===== config.mk =====
export PLATFORM = ihp-sg13g2
export DESIGN_NAME = mem_wb_stage_flat
export DESIGN_NICKNAME = d
export VERILOG_FILES = /design/src/rtl/mem_wb_pkg.sv /design/src/rtl/mem_wb_stage_if.sv /design/src/rtl/mem_wb_reg.sv /design/src/rtl/mem_wb_stage.sv /design/src/flat_wrapper.sv
export SDC_FILE = /design/constraint.sdc
export NUM_CORES = 1
export LEC_CHECK = 0
export BUFFER_PORTS_ARGS = -buffer_cell sg13g2_buf_4
export CORE_MARGIN = 18
export CORE_UTILIZATION = 55
export CTS_BUF_LIST = sg13g2_buf_16
export DETAILED_ROUTE_END_ITERATION = 6
export PLACE_DENSITY = 0.88
export SLEW_MARGIN = 15
export SYNTH_ARGS = -nofsm -noshare
export SYNTH_HDL_FRONTEND = slang
export SYNTH_SLANG_ARGS = --single-unit

===== constraint.sdc =====
create_clock -name clk_a -period 2 [get_ports clk_a]
set_clock_uncertainty 0.1 [all_clocks]
set_input_delay 0.3 -clock clk_a [delete_from_list [all_inputs] [get_ports clk_a]]
set_output_delay 0.3 -clock clk_a [all_outputs]
set_load 0.01 [all_outputs]

===== src/rtl/mem_wb_pkg.sv =====
// Shared types for the memory/writeback stage: FSM state and the latched memory op.
package mem_wb_pkg;
  localparam int MEM_DATA_W     = 24;
  localparam int MEM_REG_ADDR_W = 4;

  typedef enum logic {IDLE, ACCESS} state_t;

  typedef struct packed {
    logic                      wb_en;
    logic                      rd_en;
    logic                      wr_en;
    logic                      flushed;
    logic [MEM_REG_ADDR_W-1:0] dest;
    logic [MEM_DATA_W-1:0]     alu_result;
    logic [MEM_DATA_W-1:0]     store_data;
  } mem_op_t;
endpackage


===== src/rtl/mem_wb_stage_if.sv =====
// Variable-latency data-memory port: request held by the stage until a one-cycle ack.
interface mem_wb_stage_if #(parameter int DATA_W = 24);
  logic              req;
  logic              we;
  logic [DATA_W-1:0] addr;
  logic [DATA_W-1:0] wdata;
  logic              ack;
  logic [DATA_W-1:0] rdata;

  modport master (output req, we, addr, wdata, input ack, rdata);
  modport slave  (input req, we, addr, wdata, output ack, rdata);
endinterface


===== src/rtl/mem_wb_reg.sv =====
// WB output register: loads on a retire, emits a one-cycle valid pulse, holds data otherwise.
module mem_wb_reg #(
  parameter int DATA_W     = 24,
  parameter int REG_ADDR_W = 4
) (
  input  logic                  clk_a,
  input  logic                  rst,
  input  logic                  load,
  input  logic                  wb_en_nxt,
  input  logic [REG_ADDR_W-1:0] dest_nxt,
  input  logic [DATA_W-1:0]     data_nxt,
  output logic                  wb_valid,
  output logic                  wb_en,
  output logic [REG_ADDR_W-1:0] dest,
  output logic [DATA_W-1:0]     data
);
  always_ff @(posedge clk_a or negedge rst) begin
    if (!rst) begin
      wb_valid <= 1'b0;
      wb_en    <= 1'b0;
      dest     <= '0;
      data     <= '0;
    end else begin
      wb_valid <= load;
      if (load) begin
        wb_en <= wb_en_nxt;
        dest  <= dest_nxt;
        data  <= data_nxt;
      end
    end
  end
endmodule


===== src/rtl/mem_wb_stage.sv =====
// MEM/WB stage with stall, flush, variable-latency memory and atomic swap.
// Optional forwarding outputs are built when MEM_WB_FWD_EN is defined.
module mem_wb_stage
  import mem_wb_pkg::*;
#(
  parameter int DATA_W     = MEM_DATA_W,
  parameter int REG_ADDR_W = MEM_REG_ADDR_W
) (
  input  logic                  clk_a,
  input  logic                  rst,
  input  logic                  in_valid,
  output logic                  in_ready,
  input  logic                  flush,
  input  logic                  wb_en_in,
  input  logic                  rd_en_in,
  input  logic                  wr_en_in,
  input  logic [REG_ADDR_W-1:0] dest_in,
  input  logic [DATA_W-1:0]     alu_result_in,
  input  logic [DATA_W-1:0]     store_data_in,
  mem_wb_stage_if.master        mem,
  output logic                  wb_valid,
  output logic                  wb_en_out,
  output logic [REG_ADDR_W-1:0] dest_out,
  output logic [DATA_W-1:0]     wb_data_out
`ifdef MEM_WB_FWD_EN
  ,
  output logic                  fwd_valid,
  output logic [REG_ADDR_W-1:0] fwd_dest,
  output logic [DATA_W-1:0]     fwd_data,
  output logic                  load_pending,
  output logic [REG_ADDR_W-1:0] load_dest
`endif
);
  state_t  state;
  mem_op_t op;
  logic    req_q;

  logic accept, is_mem;
  assign accept = in_valid & in_ready & ~flush;
  assign is_mem = rd_en_in | wr_en_in;

  logic                  wb_load, wb_en_nxt;
  logic [REG_ADDR_W-1:0] dest_nxt;
  logic [DATA_W-1:0]     data_nxt;

  // A flush seen on the ack cycle itself also squashes the writeback.
  always_comb begin
    wb_load   = 1'b0;
    wb_en_nxt = wb_en_in;
    dest_nxt  = dest_in;
    data_nxt  = alu_result_in;
    if (state == IDLE) begin
      wb_load = accept & ~is_mem;
    end else if (mem.ack) begin
      wb_load   = ~op.flushed & ~flush;
      wb_en_nxt = op.wb_en;
      dest_nxt  = op.dest;
      data_nxt  = op.rd_en ? mem.rdata : op.alu_result;
    end
  end

  always_ff @(posedge clk_a or negedge rst) begin
    if (!rst) begin
      state    <= IDLE;
      op       <= '0;
      req_q    <= 1'b0;
      in_ready <= 1'b0;
    end else if (state == IDLE) begin
      in_ready <= 1'b1;
      if (accept && is_mem) begin
        op.wb_en      <= wb_en_in;
        op.rd_en      <= rd_en_in;
        op.wr_en      <= wr_en_in;
        op.flushed    <= 1'b0;
        op.dest       <= dest_in;
        op.alu_result <= alu_result_in;
        op.store_data <= store_data_in;
        req_q         <= 1'b1;
        in_ready      <= 1'b0;
        state         <= ACCESS;
      end
    end else begin
      // The access cannot be cancelled; a flush only marks it as not retiring.
      if (flush) op.flushed <= 1'b1;
      if (mem.ack) begin
        req_q    <= 1'b0;
        in_ready <= 1'b1;
        state    <= IDLE;
      end
    end
  end

  assign mem.req   = req_q;
  assign mem.we    = op.wr_en;
  assign mem.addr  = op.alu_result;
  assign mem.wdata = op.store_data;

  mem_wb_reg #(.DATA_W(DATA_W), .REG_ADDR_W(REG_ADDR_W)) u_wb_reg (
    .clk_a     (clk_a),
    .rst       (rst),
    .load      (wb_load),
    .wb_en_nxt (wb_en_nxt),
    .dest_nxt  (dest_nxt),
    .data_nxt  (data_nxt),
    .wb_valid  (wb_valid),
    .wb_en     (wb_en_out),
    .dest      (dest_out),
    .data      (wb_data_out)
  );

`ifdef MEM_WB_FWD_EN
  assign fwd_valid    = wb_valid & wb_en_out;
  assign fwd_dest     = dest_out;
  assign fwd_data     = wb_data_out;
  assign load_pending = (state == ACCESS) & op.rd_en & op.wb_en & ~op.flushed;
  assign load_dest    = op.dest;
`endif
endmodule


===== src/flat_wrapper.sv =====
// flat-port wrapper written by rule: the top's interface ports become plain ports
module mem_wb_stage_flat import mem_wb_pkg::*;
#(
  parameter int DATA_W     = MEM_DATA_W,
  parameter int REG_ADDR_W = MEM_REG_ADDR_W
)
  (clk_a, rst, in_valid, in_ready, flush, wb_en_in, rd_en_in, wr_en_in, dest_in, alu_result_in, store_data_in, wb_valid, wb_en_out, dest_out, wb_data_out, mem_req, mem_we, mem_addr, mem_wdata, mem_ack, mem_rdata);
  mem_wb_stage_if #(.DATA_W(DATA_W)) mem_i ();
  input  logic clk_a;
  input  logic rst;
  input  logic in_valid;
  output logic in_ready;
  input  logic flush;
  input  logic wb_en_in;
  input  logic rd_en_in;
  input  logic wr_en_in;
  input  logic [REG_ADDR_W-1:0] dest_in;
  input  logic [DATA_W-1:0] alu_result_in;
  input  logic [DATA_W-1:0] store_data_in;
  output logic wb_valid;
  output logic wb_en_out;
  output logic [REG_ADDR_W-1:0] dest_out;
  output logic [DATA_W-1:0] wb_data_out;
  output wire logic [$bits(mem_i.req)-1:0] mem_req;
  output wire logic [$bits(mem_i.we)-1:0] mem_we;
  output wire logic [$bits(mem_i.addr)-1:0] mem_addr;
  output wire logic [$bits(mem_i.wdata)-1:0] mem_wdata;
  input wire logic [$bits(mem_i.ack)-1:0] mem_ack;
  input wire logic [$bits(mem_i.rdata)-1:0] mem_rdata;
  assign mem_req = mem_i.req;
  assign mem_we = mem_i.we;
  assign mem_addr = mem_i.addr;
  assign mem_wdata = mem_i.wdata;
  assign mem_i.ack = mem_ack;
  assign mem_i.rdata = mem_rdata;
  mem_wb_stage #(.DATA_W(DATA_W), .REG_ADDR_W(REG_ADDR_W)) u_core (.clk_a(clk_a), .rst(rst), .in_valid(in_valid), .in_ready(in_ready), .flush(flush), .wb_en_in(wb_en_in), .rd_en_in(rd_en_in), .wr_en_in(wr_en_in), .dest_in(dest_in), .alu_result_in(alu_result_in), .store_data_in(store_data_in), .mem(mem_i), .wb_valid(wb_valid), .wb_en_out(wb_en_out), .dest_out(dest_out), .wb_data_out(wb_data_out));
endmodule

==> results of run 1 <==
==> critical path, delay by kind of cell, from the launching register on <==
family,cells,cell delay [ps]
buf+inv,1,270
simple gates,2,280
compound gates,1,220
flops,1,210
mux,1,230
==> state kept, by name, indices dropped and copies added, names as in the netlist <==
register / cells
u_core.in_ready: 1
u_core.mem.addr: 24
u_core.mem.req: 1
u_core.mem.wdata: 24
u_core.mem.we: 1
u_core.op: 7
u_core.state: 1
u_core.u_wb_reg.data: 24
u_core.u_wb_reg.dest: 4
u_core.u_wb_reg.wb_en: 1
u_core.u_wb_reg.wb_valid: 1
==> layout make-up <==
| class | instances | area, um^2 | area share (%) |
|---|---|---|---|
| flip-flops and latches | 89 | 4360 | 41.5 |
| multi-input cells | 201 | 2580 | 24.6 |
| repair buffers | 207 | 2730 | 26.0 |
| inverters | 3 | 16.3 | 0.156 |
| clock buffers | 17 | 771 | 7.35 |
| clock inverters | 7 | 38.1 | 0.363 |
==> stage by stage <==
| step | total power [W] | instances | util, % |
|---|---|---|---|
| finish | 0.00674 | 524 | 79.3 |
| global route | 0.00699 | 524 | 79.3 |
| CTS | 0.00679 | 524 | 79.3 |
| detailed placement | 0.00499 | 500 | 73.2 |
| global placement | 0.00493 | 500 | 73.2 |
| floorplan | 0.00410 | 362 | - |
==> power groups by stage <==
stage	Clock (W)	Combinational [W]	Sequential, W
floorplan	0	0.000687	0.00341
global placement	0	0.00149	0.00344
detailed placement	0	0.00153	0.00346
CTS	0.00179	0.00154	0.00345
global route	0.00186	0.00163	0.00350
finish	0.00177	0.00152	0.00344
==> routing by layer <==
layer,up-vias,wire length (um)
Metal1,1581,-
Metal2,1395,10100
Metal3,71,6260
Metal4,0,582
Metal5,-,0
==> path summary, 6_finish.rpt <==
path / from / to / slack [ps] / cells after the start
worst max-delay path: u_core.state$_DFF_PN0_ / u_core.u_wb_reg.data[9]$_DFFE_PN0P_ / 560 / 5
worst min-delay path: store_data_in[1] / u_core.mem.wdata[1]$_DFFE_PN0P_ / 180 / 2
worst max register to register: u_core.state$_DFF_PN0_ / u_core.u_wb_reg.data[9]$_DFFE_PN0P_ / 560 / 5
worst min register to register: u_core.u_wb_reg.dest[1]$_DFFE_PN0P_ / u_core.u_wb_reg.dest[1]$_DFFE_PN0P_ / 220 / 1
max in group asynchronous: rst / u_core.u_wb_reg.data[8]$_DFFE_PN0P_ / 1040 / 3
min in group asynchronous: rst / u_core.op[52]$_DFFE_PN0P_ / 220 / 1
==> synth_stat cells <==
master and count:
sg13g2_dfrbpq_1 89, sg13g2_mux2_1 87, sg13g2_buf_1 58, sg13g2_nand2_1 27
sg13g2_a21oi_1 26, sg13g2_o21ai_1 25, sg13g2_and2_1 24, sg13g2_buf_8 6
sg13g2_a21o_1 4, sg13g2_buf_2 4, sg13g2_inv_1 3, sg13g2_nor2_1 3
sg13g2_nand2b_1 2, sg13g2_buf_4 1, sg13g2_nor2b_2 1, sg13g2_nor3_1 1
sg13g2_nor3_2 1
==> cells by family (layout without fill, tap and decap cells) <==
family / count (synthesis) / after routing / share of synthesized area (%)
DFF: 89 / 89 / 57.6
muxes: 87 / 87 / 20.8
buffers and inverters: 72 / 234 / 8.31
and+or+nand+nor: 59 / 59 / 6.49
AOI/OAI and AO/OA: 55 / 55 / 6.78
==> metrics.md, run 1 <==
| Metric | Value |
|---|---|
| Status | complete, but fails checks |
| Violations in the final reports | fanout limit |
| Latest clock arrival within the worst-skew pair | 210 ps |
| Via count of the first global-routing pass | 3305 |
| Clock share of power | 26.3% |
| Portion of total power attributed to combinational logic | 22.6% |
| Total overflow reported by the global router | 0 |
| CP max stage cell | sg13g2_buf_1 |
| Metal4 usage | 0.430% |
| Via count | 3047 |
| Data required time at the worst endpoint | 1990 ps |
| DPL Wire Length | 13.5 mm |
| Leading cell types in the layout, fill and taps excluded | sg13g2_buf_4 (165), sg13g2_dfrbpq_1 (89), sg13g2_mux2_1 (87), sg13g2_buf_1 (36), sg13g2_nand2_1 (27) |
| Clock tree from TritonCTS | built |
| Area fraction of the dominant cell type after synthesis | 57.6% |
| Routed Wire Length | 17.0 mm |
| Syn avg cell area | 20.9 um^2 |
| Post-Syn Area | 7570 um^2 |
| Max-fanout violation count | 1 |
| Worst-case setup slack after placement | 423 ps |
| DRT Pass-1 Iters | 5 |
| Root buf cell | sg13g2_buf_16 |
| Unrepaired setup endpoints after global routing | false |
| Top-level port count | 165 |
| Type of element launching the critical path | register |
| Worst-path clk slew | 20 ps |
| Width of the chip | 153 um |
| Clock buffers created by TritonCTS | 17 |
| Count of warnings emitted by yosys | 1 |
| Count of unresolved DRC violations after routing | 0 |
| Antenna fix cells | 0 |
| 1st-iter DRT viols | 175 |
| Sequential area share after synthesis | 57.6% |
| Sw frac | 20.2% |
| Part of the cycle the worst path needs | 71.8% |
| Metal2 Use GR | 29.0% |
| DP Area | 9690 um^2 |
| Post-CTS setup buffer count | 0 |
| Input/output buffers | 164 |
| Static Leakage | 283 nW |
| Largest net degree at the start of global routing | 17 |
| Final net count | 603 |
| Final-layout setup total negative slack | 0 ps |
| Cell-internal power | 0.00538 W |
| Antenna violation net count after detailed routing | 0 |
| Final setup violation count | 0 |
| Endpoint type of the worst setup path | register |
| Critical path arrival | 1420 ps |
| Maximum level of the CTS H-tree | 4 |
| Worst max-slew margin expressed relative to the limit | 89.9% |
| Largest vdd supply drop | 0.00907 V |
| Routability cong. | 0.558 |
| Number of standard-cell rows in the floorplan | 30 |
| Total count of hold-check failures in the final report | 0 |
| Sequential cell fraction of total power | 51.1% |
| Well-Tap Cells | 0 |
| Metal3 routing resource usage after global routing | 13.0% |
| Sinks on Clock Net | 89 |
| Syn-to-layout area delta | 38.6% |
| Number of standard cells after synthesis | 362 |
| Most frequent standard cell in the layout excluding fill and tap cells | sg13g2_buf_4 |
| Path type of the worst setup path | reg -> reg |
| Power per cell area | 642 nW/um^2 |
| Crit path setup slack, layout | 564 ps |
| Critical-path maximum fanout | 8 |
| Cts repair resizes | 0 |
| Worst slack on hold paths | 178 ps |
| Total of max-cap violations | 0 |
| Actual transition at the worst max-transition pin | 252 ps |
| Psw | 0.00136 W |
| Hold Buf Count CTS | 0 |
| Effective utilization at floorplan | 57.3% |
| # fillers | 479 |
| Post-route design area | 10500 um^2 |
| Synthesized flop and latch total | 89 |
| Maximum single-stage delay on the critical path | 270 ps |
| Most utilized layer in the global route result | Metal2 |
| Worst-path cell chain | nand2_1 -> nor3_1 -> a21o_1 -> buf_1 -> mux2_1 |
| Number of buffers on the longest clock path | 2 |
| Share of post-route cells with drive strength above 1 | 36.3% |
| Dominant cells by area after synthesis | sg13g2_dfrbpq_1 (58%), sg13g2_mux2_1 (21%), sg13g2_buf_1 (5.6%) |
| Fmax | 696 MHz |
| Overall track demand over capacity in global routing | 10.1% |
| Cell accounting for the most synthesized area | sg13g2_dfrbpq_1 |
| Nets in the synthesized netlist | 446 |
| Mean routed wirelength per cell | 32.4 um |
| First-pass GRT wire length | 26.0 mm |
| Die area | 23500 um^2 |
| Vias per cell | 5.81 |
| Initial antenna violation count | 0 |
| Number of distinct library cells after synthesis | 17 |
| Post-layout min period | 1440 ps |
| Number of max-slew violations in the final report | 0 |
| Classification of the worst-slack hold path | in -> reg |
| Core area | 13200 um^2 |
| Height of the die | 153 um |
Power figures use the tool's default switching activity.
==> run 2: changes to the inputs <==
Settings changed: CORE_UTILIZATION 55 to 51, PLACE_DENSITY 0.88 to 0.82.
Clock period 2 ns to 1.5 ns, I/O delays scaled along.
==> run 2 against run 1 <==
Net effect:
- the run still ends with fanout limit unresolved
- global-route usage fell by 1.2 points
- maximum frequency rose by 7.8%
- via count rose by 0.13%
- routed wire length fell by 3.2%
- non-clock buffer count rose by 6
- register-to-register slack got worse by 400 ps
- critical path depth rose by 2
==> metrics.md, run 2 (synthesis results as in run 1) <==
| Metric | Value |
|---|---|
| Status | complete, but fails checks |
| Violations in the final reports | fanout limit |
| Worst-case setup slack after placement | 103 ps (-320 ps) |
| Share of post-route cells with drive strength above 1 | 36.8% (+0.53 points) |
| Path type of the worst setup path | reg -> reg |
| Power per cell area | 852 nW/um^2 (+33%) |
| PnR Total Power | 0.00898 W (+33%) |
| Input/output buffers | 164 (unchanged) |
| Maximum level of the CTS H-tree | 4 (unchanged) |
| Die area | 24900 um^2 (+6.0%) |
| Initial antenna violation count | 0 (unchanged) |
| Top-level port count | 165 (unchanged) |
| Worst-path cell chain | nand2_1 -> buf_1 -> buf_1 -> buf_1 -> nand2_1 -> o21ai_1 -> mux2_1 |
| Crit path setup slack, layout | 168 ps (-396 ps) |
| Crit path max-delay family | buffers and inverters |
| Effective utilization at floorplan | 51.6% (-5.7 points) |
| Latest clock arrival within the worst-skew pair | 210 ps (about the same) |
| Number of buffers on the longest clock path | 2 (unchanged) |
| Hold Buf Count CTS | 0 (unchanged) |
| Leading cell types in the layout, fill and taps excluded | sg13g2_buf_4 (166), sg13g2_dfrbpq_1 (89), sg13g2_mux2_1 (87), sg13g2_buf_1 (37), sg13g2_nand2_1 (27) |
| Post-layout min period | 1330 ps (-104 ps) |
| DRT Pass-1 Iters | 4 (-1) |
| Total count of hold-check failures in the final report | 0 (unchanged) |
| Most frequent standard cell in the layout excluding fill and tap cells | sg13g2_buf_4 |
| 1st-iter DRT viols | 120 (-31%) |
| Via count of the first global-routing pass | 3326 (+0.64%) |
| Antenna violation net count after detailed routing | 0 (unchanged) |
| Classification of the worst-slack hold path | in -> reg |
| Core area | 14700 um^2 (+11%) |
| Count of unresolved DRC violations after routing | 0 (unchanged) |
| Max-fanout violation count | 1 (unchanged) |
| Static Leakage | 369 nW (+31%) |
| DPL Wire Length | 13.5 mm (-0.28%) |
| Unrepaired setup endpoints after global routing | false |
| Part of the cycle the worst path needs | 88.8% (+17 points) |
| Worst-path clk slew | 20 ps (about the same) |
| Final net count | 609 (+1.0%) |
| Well-Tap Cells | 0 (unchanged) |
| Routed Wire Length | 16.4 mm (-3.2%) |
| Antenna fix cells | 0 (unchanged) |
| Core utilization of the finished layout | 71.7% (-7.6 points) |
| Clock buffers created by TritonCTS | 17 (unchanged) |
| Maximum single-stage delay on the critical path | 200 ps (-70 ps) |
| Final setup violation count | 0 (unchanged) |
| Largest vdd supply drop | 0.0164 V (+81%) |
| Via count | 3051 (+0.13%) |
| Cts repair resizes | 0 (unchanged) |
| First-pass GRT wire length | 24.3 mm (-6.4%) |
| Mean routed wirelength per cell | 31.0 um (-4.3%) |
| Final-layout setup total negative slack | 0 ps (unchanged) |
| Sinks on Clock Net | 89 (unchanged) |
| Endpoint type of the worst setup path | register |
| Largest net degree at the start of global routing | 17 (unchanged) |
| Number of placed instances, taps included | 506 (+1.2%) |
| Final cell count without fillers | 530 (+1.1%) |
| Number of max-slew violations in the final report | 0 (unchanged) |
| Post-CTS setup buffer count | 0 (unchanged) |
| Width of the chip | 158 um (+2.9%) |
| Syn-to-layout area delta | 39.1% |
| Total of max-cap violations | 0 (unchanged) |
| Total overflow reported by the global router | 0 (unchanged) |
| Root buf cell | sg13g2_buf_16 |
| Number of standard-cell rows in the floorplan | 32 (+6.7%) |
| Worst max-slew margin expressed relative to the limit | 90.8% (+0.83 points) |
| Clock tree from TritonCTS | built |
| Height of the die | 158 um (+2.9%) |
| Overall track demand over capacity in global routing | 8.92% (-1.2 points) |
| Actual transition at the worst max-transition pin | 232 ps (-20.7 ps) |
| Total buffers and inverters traversed by the critical path | 3 (+2) |
| Cell mode on critical path | sg13g2_buf_1 |
| Fmax | 751 MHz (+7.8%) |
| Critical-path maximum fanout | 8 (unchanged) |
| Type of element launching the critical path | register |
| Vias per cell | 5.76 (-1.0%) |
| CP max stage cell | sg13g2_dfrbpq_1 |
| Routability cong. | 0.567 (+1.6%) |
| Data required time at the worst endpoint | 1490 ps (-500 ps) |
| Critical path arrival | 1320 ps (-100 ps) |
[run 2: power by group]
part	total (W)	internal, W	switching, W
clock	0.00237	0.00165	0.000724
combinational	0.00201	0.00128	0.000737
sequential	0.00459	0.00425	0.000345
total	0.00898	0.00717	0.00181
[run 2: final timing paths]
check                                          startpoint                                    to  slack, ps  depth (start not counted)
worst max-delay path               u_core.state$_DFF_PN0_   u_core.u_wb_reg.data[6]$_DFFE_PN0P_        170                          7
worst min-delay path                    store_data_in[21]      u_core.mem.wdata[21]$_DFFE_PN0P_        110                          2
worst max register to register     u_core.state$_DFF_PN0_   u_core.u_wb_reg.data[6]$_DFFE_PN0P_        170                          7
worst min register to register  u_core.op[52]$_DFFE_PN0P_             u_core.op[52]$_DFFE_PN0P_        210                          2
max in group asynchronous                             rst   u_core.u_wb_reg.data[9]$_DFFE_PN0P_        720                          3
min in group asynchronous                             rst  u_core.u_wb_reg.data[13]$_DFFE_PN0P_        130                          1
[run 2: stage by stage]
step                      area, um^2  hold slack (ps)
after floorplan                 7570              177
after global placement          9730              193
after detailed placement        9730              206
after CTS                      10500             92.0
after global routing           10500             76.5
final                          10500              106
[run 2: area by class of cell]
cell class / count / area (um^2)
repair buffers: 213 / 2770
clock inverters: 7 / 38.1
inverters: 3 / 16.3
multi-input cells: 201 / 2580
flip-flops and latches: 89 / 4360
fillers: 612 / 4150
clock buffers: 17 / 771
[run 2: worst reg2reg max path, stage by stage (launching register included)]
cell             delay, ps
sg13g2_dfrbpq_1        200
sg13g2_nand2_1          90
sg13g2_buf_1           160
sg13g2_buf_1           180
sg13g2_buf_1           210
sg13g2_nand2_1         100
sg13g2_o21ai_1          60
sg13g2_mux2_1          120
[run 2: layer usage]
layer,GRT usage (%),routed length (um)
Metal2,23.1,9000
Metal3,13.7,7260
Metal4,0,154
Metal5,0,0
==> run 3: changes to the inputs <==
Settings changed: CORE_UTILIZATION 51 to 50, PLACE_DENSITY 0.82 to 0.81.
==> run 3 against run 2 <==
Net effect:
- the flow still finishes with violations (fanout limit)
- critical path depth decreased by 1
- worst setup slack gained 52 ps
- via count decreased by 2.1%
- combinational power is essentially flat
- power about the same
- non-clock buffer count shrank 2
- routed wire length shrank 0.72%
- final cell count down 0.38%
- clock power barely moved
- utilization shrank 0.28 points
- worst hold slack got worse by 8.6 ps
- critical path type unchanged
- critical endpoint is now u_core.mem.wdata[6]$_DFFE_PN0P_
==> metrics.md, run 3 (synthesis results as in run 1) <==
| Metric | Value |
|---|---|
| Status | complete, but fails checks |
| Violations in the final reports | fanout limit |
| Top-level port count | 165 (unchanged) |
| Syn-to-layout area delta | 39.7% |
| Effective utilization at floorplan | 51.2% (-0.40 points) |
| First-pass GRT wire length | 24.7 mm (+1.7%) |
| Launch instance of the worst register-to-register path | u_core.in_ready$_DFFE_PN0P_ |
| Post-route design area | 10600 um^2 (+0.40%) |
| Unrepaired setup endpoints after global routing | false |
| Largest vdd supply drop | 0.0165 V (+0.15%) |
| Cts repair resizes | 0 (unchanged) |
| DRT Pass-1 Iters | 4 (unchanged) |
| Register area | 4360 um^2 (unchanged) |
| Worst slack on hold paths | 97.0 ps (-8.56 ps) |
| Die area | 25300 um^2 (+1.5%) |
| Routability cong. | 0.557 (-1.8%) |
| Max-fanout violation count | 1 (unchanged) |
| Power per cell area | 849 nW/um^2 (-0.40%) |
| R2r setup slk | 220 ps (+50 ps) |
| Total of max-cap violations | 0 (unchanged) |
| Classification of the worst-slack hold path | in -> reg |
| Critical path arrival | 1270 ps (-50 ps) |
| Input/output buffers | 164 (unchanged) |
| Width of the chip | 159 um (+0.77%) |
| Critical-path maximum fanout | 8 (unchanged) |
| Hold Buf Count CTS | 0 (unchanged) |
| Latest clock arrival within the worst-skew pair | 210 ps (about the same) |
| Final net count | 607 (-0.33%) |
| Largest net degree at the start of global routing | 17 (unchanged) |
| Source of the critical timing path | u_core.in_ready$_DFFE_PN0P_ |
| Maximum level of the CTS H-tree | 4 (unchanged) |
| Overall track demand over capacity in global routing | 8.80% (-0.13 points) |
| Cell count of the worst reg-to-reg path | 6 (-1) |
| Data required time at the worst endpoint | 1490 ps (about the same) |
| Share of post-route cells with drive strength above 1 | 37.7% (+0.90 points) |
| Total overflow reported by the global router | 0 (unchanged) |
| DP Area | 9770 um^2 (+0.43%) |
| Height of the die | 159 um (+0.77%) |
| Well-Tap Cells | 0 (unchanged) |
| Vias per cell | 5.66 (-1.8%) |
| 1st-iter DRT viols | 104 (-13%) |
| Final cell count without fillers | 528 (-0.38%) |
| Actual transition at the worst max-transition pin | 226 ps (-5.37 ps) |
| Final setup violation count | 0 (unchanged) |
| Static Leakage | 380 nW (+2.8%) |
| Worst max-slew margin expressed relative to the limit | 91.0% (+0.21 points) |
| Initial antenna violation count | 0 (unchanged) |
| Sinks on Clock Net | 89 (unchanged) |
| Number of standard-cell rows in the floorplan | 32 (unchanged) |
| Number of buffers on the longest clock path | 2 (unchanged) |
| Critical Path Sink | u_core.mem.wdata[6]$_DFFE_PN0P_ |
| Count of unresolved DRC violations after routing | 0 (unchanged) |
| Routed Wire Length | 16.3 mm (-0.72%) |
| Total area of multi-input combinational cells | 2580 um^2 (unchanged) |
| Path type of the worst setup path | reg -> reg |
| DPL Wire Length | 13.1 mm (-3.2%) |
| Antenna fix cells | 0 (unchanged) |
| Type of element launching the critical path | register |
| Total count of hold-check failures in the final report | 0 (unchanged) |
| Part of the cycle the worst path needs | 85.3% (-3.5 points) |
| Most frequent standard cell in the layout excluding fill and tap cells | sg13g2_buf_4 |
| Via count | 2986 (-2.1%) |
| Mean routed wirelength per cell | 30.9 um (-0.34%) |
| Worst-path clk slew | 20 ps (about the same) |
| Clock buffers created by TritonCTS | 17 (unchanged) |
| Leading cell types in the layout, fill and taps excluded | sg13g2_buf_4 (167), sg13g2_dfrbpq_1 (89), sg13g2_mux2_1 (87), sg13g2_buf_1 (31), sg13g2_nand2_1 (27) |
| Via count of the first global-routing pass | 3255 (-2.1%) |
| Post-CTS setup buffer count | 0 (unchanged) |
| Number of max-slew violations in the final report | 0 (unchanged) |
| # fillers | 594 (-2.9%) |
| Number of placed instances, taps included | 504 (-0.40%) |
| Worst reg2reg path endpoint | u_core.mem.wdata[6]$_DFFE_PN0P_ |
| Clock tree from TritonCTS | built |
| Fmax | 782 MHz (+4.1%) |
| Root buf cell | sg13g2_buf_16 |
| Core utilization of the finished layout | 71.5% (-0.28 points) |
| Final-layout setup total negative slack | 0 ps (unchanged) |
| Endpoint type of the worst setup path | register |
| Post-layout min period | 1280 ps (-52.1 ps) |
| Antenna violation net count after detailed routing | 0 (unchanged) |
| Core area | 14800 um^2 (+0.79%) |
## run 3: changes by cell type in the layout (fill, tap and decap cells not counted)
cell and change:
sg13g2_buf_1 -6, sg13g2_buf_8 +3, sg13g2_buf_4 +1
## run 3: layout make-up
| type | instances | share of cell area, % |
|---|---|---|
| multi-input cells | 201 | 24.4 |
| repair buffers | 211 | 26.6 |
| flip-flops and latches | 89 | 41.2 |
| clock buffers | 17 | 7.29 |
| clock inverters | 7 | 0.360 |
| inverters | 3 | 0.154 |
## run 3: per-stage QoR
stage	worst slack, ps	total power, W
after floorplan	355	0.00546
after global placement	187	0.00660
after detailed placement	164	0.00665
after CTS	220	0.00907
after global routing	128	0.00934
final	220	0.00898
## run 3: power breakdown
part / total [W] / internal [W] / switching [W]
Clock: 0.00237 / 0.00165 / 0.000727
Combinational: 0.00202 / 0.00129 / 0.000732
Sequential: 0.00458 / 0.00425 / 0.000333
## run 3: worst min path at each step
stage	start	endpoint	slack [ps]	cells after the start
finish	flush	u_core.op[52]$_DFFE_PN0P_	100	3
global route	flush	u_core.op[52]$_DFFE_PN0P_	70	3
CTS	flush	u_core.op[52]$_DFFE_PN0P_	80	3
detailed placement	u_core.op[52]$_DFFE_PN0P_	u_core.op[52]$_DFFE_PN0P_	190	2
global placement	u_core.op[52]$_DFFE_PN0P_	u_core.op[52]$_DFFE_PN0P_	190	2
floorplan	u_core.op[52]$_DFFE_PN0P_	u_core.op[52]$_DFFE_PN0P_	180	2
## run 3: routing by layer
| metal | part of all wire, % | wire length (um) | vias up | track usage [%] |
|---|---|---|---|---|
| Metal1 | - | - | 1588 | - |
| Metal5 | 0 | 0 | - | 0 |
| Metal4 | 1.5 | 245 | 0 | 0.339 |
| Metal3 | 44 | 7200 | 32 | 14.0 |
| Metal2 | 54 | 8850 | 1366 | 21.9 |
## run 3: worst max-delay path, stage by stage, from the launching register on
cell and delay, ps:
sg13g2_dfrbpq_1 200, sg13g2_nand2_1 70, sg13g2_nor3_2 100, sg13g2_nor2b_2 160, sg13g2_buf_8 100, sg13g2_buf_1 210, sg13g2_mux2_1 220
